[src/rtl/bus_arb_pkg.sv]
`default_nettype none
// ---------------------------------------------------------------------------
// bus_arb_pkg : shared types and constants for the 3-way bus arbiter
// Revision    : 1.0
// ---------------------------------------------------------------------------
package bus_arb_pkg;

  typedef enum logic [1:0] {
    IDLE    = 2'd0,
    GRANT   = 2'd1,
    RELEASE = 2'd2
  } state_t;

  localparam int NUM_REQ = 3;

  localparam logic [2:0] SEL_NONE = 3'b000;
  localparam logic [2:0] SEL_R0   = 3'b001;
  localparam logic [2:0] SEL_R1   = 3'b010;
  localparam logic [2:0] SEL_R2   = 3'b100;

  // Round-robin pointer to load after the given one-hot owner releases.
  function automatic logic [1:0] next_ptr(input logic [2:0] owner);
    case (owner)
      SEL_R0:  return 2'd1;
      SEL_R1:  return 2'd2;
      default: return 2'd0;
    endcase
  endfunction

endpackage
`default_nettype wire

[src/rtl/rr_pick3.sv]
`default_nettype none
// ---------------------------------------------------------------------------
// rr_pick3 : combinational 3-way round-robin picker (one-hot winner + valid)
// Revision : 1.0
// ---------------------------------------------------------------------------
module rr_pick3
  import bus_arb_pkg::*;
(
  input  logic [2:0] req,
  input  logic [1:0] ptr,
  output logic [2:0] win,
  output logic       valid
);

  logic [2:0] rot;
  logic [2:0] pick;

  // Rotate so the pointed-to requester sits in bit 0, pick lowest, rotate back.
  always_comb begin
    rot  = req;
    pick = SEL_NONE;
    win  = SEL_NONE;
    case (ptr)
      2'd1:    rot = {req[0], req[2], req[1]};
      2'd2:    rot = {req[1], req[0], req[2]};
      default: rot = req;
    endcase
    if (rot[0])      pick = 3'b001;
    else if (rot[1]) pick = 3'b010;
    else if (rot[2]) pick = 3'b100;
    else             pick = 3'b000;
    case (ptr)
      2'd1:    win = {pick[1], pick[0], pick[2]};
      2'd2:    win = {pick[0], pick[2], pick[1]};
      default: win = pick;
    endcase
  end

  assign valid = |req;

endmodule
`default_nettype wire

[src/rtl/bus_rr_arbiter3.sv]
`default_nettype none
// ---------------------------------------------------------------------------
// bus_rr_arbiter3 : 3-requester round-robin bus arbiter with dead cycle and watchdog
// Revision        : 1.0
// ---------------------------------------------------------------------------
module bus_rr_arbiter3
  import bus_arb_pkg::*;
#(
  parameter int TO_CYCLES = 1024,
  parameter int TO_W      = 11
) (
  input  logic       clk,
  input  logic       rst_n,
  input  logic       req0,
  input  logic       req1,
  input  logic       req2,
  input  logic       finish,
  output logic       gnt0,
  output logic       gnt1,
  output logic       gnt2,
  output logic [2:0] sel,
  output logic       busy,
  output logic       to_err,
  output logic [2:0] to_sel
);

  localparam logic [TO_W-1:0] WD_LAST = TO_W'(TO_CYCLES - 1);

  state_t          state;
  logic [1:0]      rr_ptr;
  logic [TO_W-1:0] wd_cnt;
  logic [2:0]      pick_win;
  logic            pick_valid;
  logic            wd_expire;

  rr_pick3 u_pick (
    .req   ({req2, req1, req0}),
    .ptr   (rr_ptr),
    .win   (pick_win),
    .valid (pick_valid)
  );

  assign wd_expire = (TO_CYCLES != 0) && (wd_cnt == WD_LAST);

  always_ff @(posedge clk or negedge rst_n) begin
    if (!rst_n) begin
      state  <= IDLE;
      sel    <= SEL_NONE;
      busy   <= 1'b0;
      to_err <= 1'b0;
      to_sel <= SEL_NONE;
      rr_ptr <= 2'd0;
      wd_cnt <= '0;
    end else begin
      to_err <= 1'b0;
      case (state)
        GRANT: begin
          if (finish || wd_expire) begin
            state  <= RELEASE;
            sel    <= SEL_NONE;
            busy   <= 1'b0;
            rr_ptr <= next_ptr(sel);
            wd_cnt <= '0;
            // A finish arriving on the expiry cycle is a normal completion.
            if (!finish) begin
              to_err <= 1'b1;
              to_sel <= sel;
            end
          end else begin
            wd_cnt <= wd_cnt + 1'b1;
          end
        end
        default: begin
          if (pick_valid) begin
            state  <= GRANT;
            sel    <= pick_win;
            busy   <= 1'b1;
            wd_cnt <= '0;
          end else begin
            state  <= IDLE;
            sel    <= SEL_NONE;
            busy   <= 1'b0;
          end
        end
      endcase
    end
  end

  assign gnt0 = sel[0];
  assign gnt1 = sel[1];
  assign gnt2 = sel[2];

endmodule
`default_nettype wire

[config.mk]
export PLATFORM = asap7
export DESIGN_NAME = bus_rr_arbiter3
export DESIGN_NICKNAME = d
export VERILOG_FILES = /design/src/rtl/bus_arb_pkg.sv /design/src/rtl/rr_pick3.sv /design/src/rtl/bus_rr_arbiter3.sv
export SDC_FILE = /design/constraint.sdc
export NUM_CORES = 1
export LEC_CHECK = 0
export ABC_AREA = 1
export BUFFER_PORTS_ARGS = -buffer_cell BUFx3_ASAP7_75t_R
export CAP_MARGIN = 30
export CORE_ASPECT_RATIO = 1.75
export CORE_MARGIN = 1.2
export CORE_UTILIZATION = 50
export CORNER = TC
export CTS_BUF_LIST = BUFx8_ASAP7_75t_R
export DETAILED_ROUTE_END_ITERATION = 8
export GPL_TIMING_DRIVEN = 0
export PLACE_DENSITY = 0.82
export SLEW_MARGIN = 10
export SYNTH_ARGS = -nofsm -noshare
export SYNTH_HDL_FRONTEND = slang
export SYNTH_HIERARCHICAL = 1
export SYNTH_MINIMUM_KEEP_SIZE = 0
export SYNTH_SLANG_ARGS = --single-unit
[constraint.sdc]
# times in ps, capacitances in fF
create_clock -name clk -period 300 [get_ports clk]
set_input_delay 0 -clock clk [delete_from_list [all_inputs] [get_ports clk]]
set_output_delay 0 -clock clk [all_outputs]
set_load 2 [all_outputs]
; Yosys cells after proc, flatten, opt, wreduce, memory -nomap -nowiden
; Cells that the tools add are included.
[word_totals]
latch_bits = 0
n_memories = 0
mem_bits_rw = 0
input_bits = 6
register_bits = 23
elab_cells = 42
rom_bits = 0
[op_classes]
mul = 0
n_mux = 21
shifts = 0
n_addsub = 1
n_reduce_logical = 5
bitwise = 1
order_cmp = 0
eq_ne = 7
div_mod_pow = 0
[ops]
columns = cell, count
row1 = $mux W11, 3
row2 = $mux W3, 6
row3 = $pmux W3 S2, 2
row4 = $add A11 B1 Y11 const B, 1
row5 = $eq A11 B10 Y1 const B, 1
row6 = $mux W1, 7
row7 = $eq A2 B1 Y1 const B, 2
row8 = $mux W2, 2
row9 = $pmux W2 S2, 1
row10 = $eq A3 B1 Y1 const B, 1
row11 = $eq A3 B2 Y1 const B, 1
row12 = $reduce_and A3 Y1, 1
row13 = $reduce_or A3 Y1, 1
row14 = $eq A2 B2 Y1 const B, 1
row15 = $ne A2 B2 Y1 const B, 1
row16 = $reduce_and A2 Y1, 1
row17 = $reduce_bool A2 Y1, 1
row18 = $logic_or A1 B1 Y1, 1
row19 = $not A1 Y1, 1

; Depth between registers and ports, before layout
; Gate-level depths: netlist of the first run.
[logic_depth]
ltp_word = 8
depth_mapped = 11
ltp_nobuf = 10

; Hierarchy
; The synthesis of the first run kept the hierarchy.
[modules_own_cells]
columns = mod, cells_per_inst, area_each_um2, n_inst, seq_area_each_um2
row1 = bus_rr_arbiter3, 118, 18.196, 1, 8.340
row2 = rr_pick3, 32, 3.353, 1, 0.000

; Worst setup path after synthesis of the first run
; OpenSTA, ideal clock, no wires.
[synth_path]
kind = reg-to-reg
startpoint = reg wd_cnt[0]
endpoint = reg wd_cnt[5]
path_buffers = 1
arrival_time_ps = 235.7
stages_incl_launch_ff = 8
setup_slack_ps = 37.2
synth_period_minus_slack_ps = 262.8
cell_sequence = DFFASRHQNx1 NOR2x2 NAND2x2 NOR2x2 AOI21x1 NAND2x2 BUFx12f OAI22x1
[synth_between]
elab_chain_cells = 4
[synth_lines]
columns = item, line
row1 = start: declaration, bus_rr_arbiter3.sv:31  ; logic [TO_W-1:0] wd_cnt;
row2 = start signal: assignment, bus_rr_arbiter3.sv:70  ; wd_cnt <= wd_cnt + 1'b1;
row3 = "parallel branches: the longest is 2 deep, another holds $add A11 B1 Y11", -
row4 = $mux W11 (*), bus_rr_arbiter3.sv:58  ; if (finish || wd_expire) begin
row5 = $mux W11 (*), bus_rr_arbiter3.sv:56  ; case (state)
; Every way passes the cells marked *.
; A chain may end at the register's enable or synchronous reset.

; Worst setup path in the final report of the first run
; Same ends and word-level chain as after synthesis.

==> results of run 1 <==
==> worst max-delay path: stages (launching register included) <==
cell and delay [ps]:
DFFASRHQNx1 75, NOR2x2 26, NAND2x2 28, NOR2x2 25
AOI21x1 31, NAND2x2 29, BUFx12f 30, OAI22x1 13
==> Yosys cell counts, types with 4 or more instances <==
cell         number  area (um2)
INVx2             4       0.233
OAI21x1           7       0.816
XOR2x2            6       0.962
NOR3x1            4       0.642
OAI22x1           7        1.02
OR3x1             5       0.437
AOI21x1           8       0.933
NOR2x1           13        1.14
NAND2x2           5       0.729
DFFASRHQNx1      22        8.34
NAND2x1          18        1.57
NOR2x2            4       0.583
INVx1            25        1.09
==> per-layer routing <==
metal	wire length [um]	track usage	up-vias
M1	-	-	540
M2	105	0.0990	783
M3	209	0.133	43
M4	18	0.00747	10
M5	11	0.0218	0
M6	0	0	0
M7	0	0	-
==> sequential cells by signal (all words and copies together) (netlist names) <==
signal / count
rr_ptr: 2
sel: 3
state: 2
to_err: 1
to_sel: 3
wd_cnt: 11
==> cell usage in the layout (no fill, tap or decap), types with 3 or more instances in the layout <==
cell,Yosys,layout
DFFASRHQNx1,22,22
INVx1,25,25
OAI22x1,7,7
OAI21x1,7,7
BUFx8,0,3
AOI21x1,8,8
NOR2x2,4,4
NAND2x1,18,18
INVx2,4,4
NOR2x1,13,13
BUFx3,0,16
AO31x2,3,3
TIEHIx1,1,22
OR3x1,5,5
BUFx2,3,8
NOR3x1,4,4
NAND2x2,5,5
XOR2x2,6,6
==> power by group through the flow <==
stage / Clock (mW) / Combinational [mW] / Sequential (mW)
finish: 0.0590 / 0.195 / 0.0963
global route: 0.0623 / 0.204 / 0.0972
CTS: 0.0599 / 0.196 / 0.0963
detailed placement: 0 / 0.194 / 0.0979
global placement: 0 / 0.190 / 0.0973
floorplan: 0 / 0.162 / 0.0967
==> stage by stage <==
step	power (mW)	setup WS, ps	instance area (um2)	util
3_3_place_gp	0.287	24.7	25.7	0.624
6_report	0.351	18.9	26.6	0.646
3_5_place_dp	0.292	19.2	25.7	0.624
4_1_cts	0.352	22.3	26.6	0.646
5_1_grt	0.364	10.8	26.6	0.646
2_1_floorplan	0.258	37.2	22.5	-
==> cell type report <==
| class | count | area [um2] | area share |
|---|---|---|---|
| multi-input combinational | 92 | 11.1 | 0.417 |
| tie | 22 | 0.962 | 0.0362 |
| inverter | 29 | 1.33 | 0.0499 |
| tap | 62 | 1.81 | 0.0681 |
| buffer | 6 | 0.773 | 0.0291 |
| sequential | 22 | 8.34 | 0.314 |
| clock buffer | 3 | 0.525 | 0.0198 |
| timing repair buffer | 21 | 1.76 | 0.0664 |
==> how the worst min path moves through the flow <==
stage | start | end | cells after the start
final | req1 | sel[2] | 5
after global routing | req1 | sel[2] | 5
after CTS | req1 | sel[2] | 5
after detailed placement | rst_n | wd_cnt[5] | 1
after global placement | rst_n | wd_cnt[5] | 1
after floorplan | rst_n | rr_ptr[0] | 0
==> cell families (layout without fill, tap and decap cells) <==
kind of cell,count (synthesis),count (layout)
DFF,22,22
xor gates and xnor gates,9,9
other,1,22
AOI/OAI and AO/OA,27,27
and+or+nand+nor,56,56
buffers and inverters,35,59
==> impl_metrics.json, run 1 <==
{
  "start_util": 0.524,
  "netlist_area_um2": 21.5,
  "root_buffer": "BUFx8",
  "rsz0062_at_grt": "false",
  "crit_end": "wd_cnt[5]",
  "cp-end-kind": "register",
  "cts_tree": "done",
  "status": "completed",
  "die_y_um": 11.1,
  "grt_max_degree": 23,
  "fin_crit_ps": 281,
  "synth_cell_types": 26,
  "finalCritPeriodShare": 0.937,
  "first_iter_violations": 30,
  "internal_power_uw": 192,
  "cts_made_buffers": 3,
  "drt-total-wl_um": 345,
  "hpwl_um": 282,
  "cellPowerDensity_nw_per_um2": 13200,
  "first_pass_iters": 2,
  "synthesis.instances": 150,
  "skew_ps": 2.13,
  "cp-startpoint": "wd_cnt[0]",
  "grt_pass1_vias": 1380,
  "hold_viol_final": 0,
  "n_antenna_cell": 0,
  "fmax_mhz": 3560,
  "yosysWarnings": 33,
  "yosysSeqAreaShare": 0.387,
  "r2r_slack_ps": 19,
  "cts_setup_buffers": 0,
  "pwr-share-seq": 0.275,
  "coreArea_um2": 41.1,
  "power.leakage_nw": 18.6,
  "yosys.area_share.adder": 0,
  "grtUsageTotal": 0.0551,
  "worstPathArrival_ps": 306,
  "fin_cells": 257,
  "cts_hold_buf": 5,
  "cp_max_fo": 10,
  "worst_ep_required_time_ps": 325,
  "timing.rr.end": "wd_cnt[5]",
  "synthSimpleGateAreaFrac": 0.277,
  "std_cell_rows": 31,
  "async_flop_share": 1.00,
  "avgViaCountPerCell": 5.35,
  "gr-total-overflow": 0,
  "ant_nets": 0,
  "tightest_slew_ps": 96.8,
  "synth_comb_area_leader": "simple AND/OR/NAND/NOR gates",
  "combPwrFrac": 0.557,
  "fillers": 200,
  "maxCapViolCount": 0,
  "vdd_drop_max_uv": 6380,
  "p_switching_uw": 158,
  "clock_latency_ps": 45,
  "synthXorXnorAreaFrac": 0.0677,
  "place_inst": 249,
  "cts_resized": 0,
  "wire_per_inst_um": 1.34,
  "cts.path.max_buffers": 2,
  "start_kind": "register",
  "cts.sinks": 22,
  "num_vias": 1376,
  "boundaryPins": 17,
  "hold_class": "input port to register",
  "drc": 0,
  "setup_tns_ps": 0,
  "reg2reg_depth": 7,
  "grt_pass1_wl_um": 587,
  "synth_compound_area_frac": 0.169,
  "whs_ps": 8.98,
  "gp_congestion": 0.526,
  "clk_pin_slew_ps": 15,
  "swShare": 0.451,
  "area_growth_pct": 23.3,
  "finalSetupViolations": 0,
  "fin_nets": 203,
  "die_area_um2": 81.6,
  "avgSynthCellArea_um2": 0.144,
  "drive_gt1_frac": 0.277,
  "port-buffer-count": 16,
  "slew_headroom": 0.697,
  "synth_ff_type": "DFFASRHQNx1",
  "htreeDepth": 1,
  "clkPwrFrac": 0.168,
  "die_x_um": 7.36,
  "r2r-start": "wd_cnt[0]",
  "maxSlewViolCount": 0,
  "worstSetupPathType": "register to register",
  "ys_seq_elements": 22
}
Note: power is estimated with default switching activity, not from simulation.
==> run 2: changes to the inputs <==
--- a/config.mk
+++ b/config.mk
@@ -6,16 +6,18 @@
 export NUM_CORES = 1
 export LEC_CHECK = 0
 export ABC_AREA = 1
-export BUFFER_PORTS_ARGS = -buffer_cell BUFx3_ASAP7_75t_R
 export CAP_MARGIN = 30
+export CELL_PAD_IN_SITES_DETAIL_PLACEMENT = 1
+export CELL_PAD_IN_SITES_GLOBAL_PLACEMENT = 2
 export CORE_ASPECT_RATIO = 1.75
 export CORE_MARGIN = 1.2
-export CORE_UTILIZATION = 50
+export CORE_UTILIZATION = 44
 export CORNER = TC
 export CTS_BUF_LIST = BUFx8_ASAP7_75t_R
 export DETAILED_ROUTE_END_ITERATION = 8
+export DONT_BUFFER_PORTS = 1
 export GPL_TIMING_DRIVEN = 0
-export PLACE_DENSITY = 0.82
+export PLACE_DENSITY = 0.94
 export SLEW_MARGIN = 10
 export SYNTH_ARGS = -nofsm -noshare
 export SYNTH_HDL_FRONTEND = slang
==> constraint.sdc (replaced) <==
# times in ps, capacitances in fF
create_clock -name clk -period 300 [get_ports clk]
set_input_delay 60 -clock clk [delete_from_list [all_inputs] [get_ports clk]]
set_output_delay 60 -clock clk [all_outputs]
set_load 2 [all_outputs]
==> impl_metrics.json, run 2 (synthesis results as in run 1) <==
{
  "start_kind": "register",
  "fin_cells": 242,
  "finalCritPeriodShare": 0.933,
  "reg_top3": "wd_cnt (11), sel (3), to_sel (3)",
  "cp_max_fo": 10,
  "clock_latency_ps": 45,
  "cellPowerDensity_nw_per_um2": 13400,
  "wire_per_inst_um": 1.50,
  "cts.sinks": 22,
  "drt-total-wl_um": 363,
  "fin_area_um2": 25.1,
  "crit_chain": "NOR2x2 > NAND2x2 > NOR2x2 > AOI21x1 > NAND2x2 > BUFx12f > OAI22x1",
  "gp_congestion": 0.514,
  "skew_ps": 1.95,
  "internal_power_uw": 180,
  "worst_ep_required_time_ps": 326,
  "std_cell_rows": 33,
  "max_stage_delay_ps": 76,
  "hpwl_um": 305,
  "r2r_slack_ps": 20,
  "grt_pass1_vias": 1322,
  "r2r-start": "wd_cnt[0]",
  "place_area_um2": 24.4,
  "area_growth_pct": 16.3,
  "root_buffer": "BUFx8",
  "cts.path.max_buffers": 2,
  "cts_setup_buffers": 0,
  "boundaryPins": 17,
  "worstPathArrival_ps": 306,
  "cts_resized": 0,
  "coreArea_um2": 46.7,
  "maxCapViolCount": 0,
  "combPwrFrac": 0.527,
  "first_iter_violations": 25,
  "reg2reg_depth": 7,
  "worstSetupPathType": "register to register",
  "die_y_um": 11.7,
  "final_cell_mix": "25 x INVx1, 22 x DFFASRHQNx1, 22 x TIEHIx1",
  "gr-total-overflow": 0,
  "n_antenna_cell": 0,
  "pwr-share-seq": 0.287,
  "port-buffer-count": 0,
  "ant_nets": 0,
  "tightest_slew_ps": 95.7,
  "hold_class": "input port to register",
  "top_register": "wd_cnt",
  "finalSetupViolations": 0,
  "p_switching_uw": 156,
  "setup_tns_ps": 0,
  "vdd_drop_max_uv": 7080,
  "clk_pin_slew_ps": 16,
  "start_util": 0.462,
  "hold_viol_final": 0,
  "cp-startpoint": "wd_cnt[0]",
  "clkPwrFrac": 0.187,
  "drive_gt1_frac": 0.199,
  "maxSlewViolCount": 0,
  "min-delay-start": "finish",
  "swShare": 0.465,
  "fin_crit_ps": 280,
  "p_total_uw": 336,
  "cts_hold_buf": 1,
  "status": "completed",
  "htreeDepth": 1,
  "crit_slowest_cell": "DFFASRHQNx1",
  "whs_ps": 18.2,
  "avgViaCountPerCell": 5.30,
  "die_area_um2": 89.7,
  "layout_commonest_cell": "INVx1",
  "grt_pass1_wl_um": 602,
  "largest_reg_flops": 11,
  "cp-end-kind": "register",
  "place_inst": 237,
  "rsz0062_at_grt": "false",
  "die_x_um": 7.69,
  "cts_made_buffers": 3,
  "power.leakage_nw": 16.1,
  "crit_end": "wd_cnt[5]",
  "cts_tree": "done",
  "fmax_mhz": 3570,
  "grt_max_degree": 23,
  "first_pass_iters": 2,
  "drc": 0,
  "fin_nets": 183,
  "num_vias": 1283,
  "timing.rr.end": "wd_cnt[5]",
  "grtUsageTotal": 0.0521,
  "slew_headroom": 0.701
}
==> run 2: cell count changes in the layout (fill, tap and decap cells not counted), sizes merged <==
cell,delta
BUF,-20
INV,+1
==> run 2: power by group through the flow <==
stage	Sequential (mW)	Clock [mW]	Combinational (mW)
after floorplan	0.0967	0	0.162
after global placement	0.0975	0	0.172
after detailed placement	0.0979	0	0.176
after CTS	0.0964	0.0642	0.179
after global routing	0.0969	0.0658	0.186
final	0.0964	0.0627	0.177
==> run 2: layer usage <==
layer	up-vias	part of all wire	routed length (um)	global-route usage
M5	0	0.030	11	0.0206
M6	0	0	0	0
M2	732	0.32	116	0.0886
M4	12	0.033	12	0.00697
M3	38	0.61	222	0.130
M1	501	-	-	-
M7	-	0	0	0
==> run 2: worst min-delay path by stage <==
stage | end | slack [ps] | cells after the start
after floorplan | rr_ptr[0] | 39 | 0
after global placement | wd_cnt[4] | 39 | 0
after detailed placement | wd_cnt[5] | 39 | 0
after CTS | to_err | 18 | 1
after global routing | to_err | 19 | 1
final | to_err | 18 | 1
==> run 2: layout make-up <==
class / count / area [um2]
inverters: 29 / 1.33
fillers: 329 / 21.6
repair buffers: 1 / 0.0729
clock inverters: 1 / 0.0729
clock buffers: 3 / 0.525
well taps: 66 / 1.92
tie cells: 22 / 0.962
flip-flops and latches: 22 / 8.34
plain buffers: 6 / 0.773
multi-input cells: 92 / 11.1
==> run 2: stage by stage <==
step	setup WS (ps)	util
2_1_floorplan	37.2	-
3_3_place_gp	23.3	0.523
3_5_place_dp	18.0	0.523
4_1_cts	21.2	0.537
5_1_grt	9.64	0.537
6_report	20.0	0.537
==> run 2: critical path, delay by kind of cell, from the launching register on <==
kind	cells	cell delay [ps]
DFF	1	76
AOI/OAI and AO/OA	2	44
buffers and inverters	1	29
and+or+nand+nor	4	107
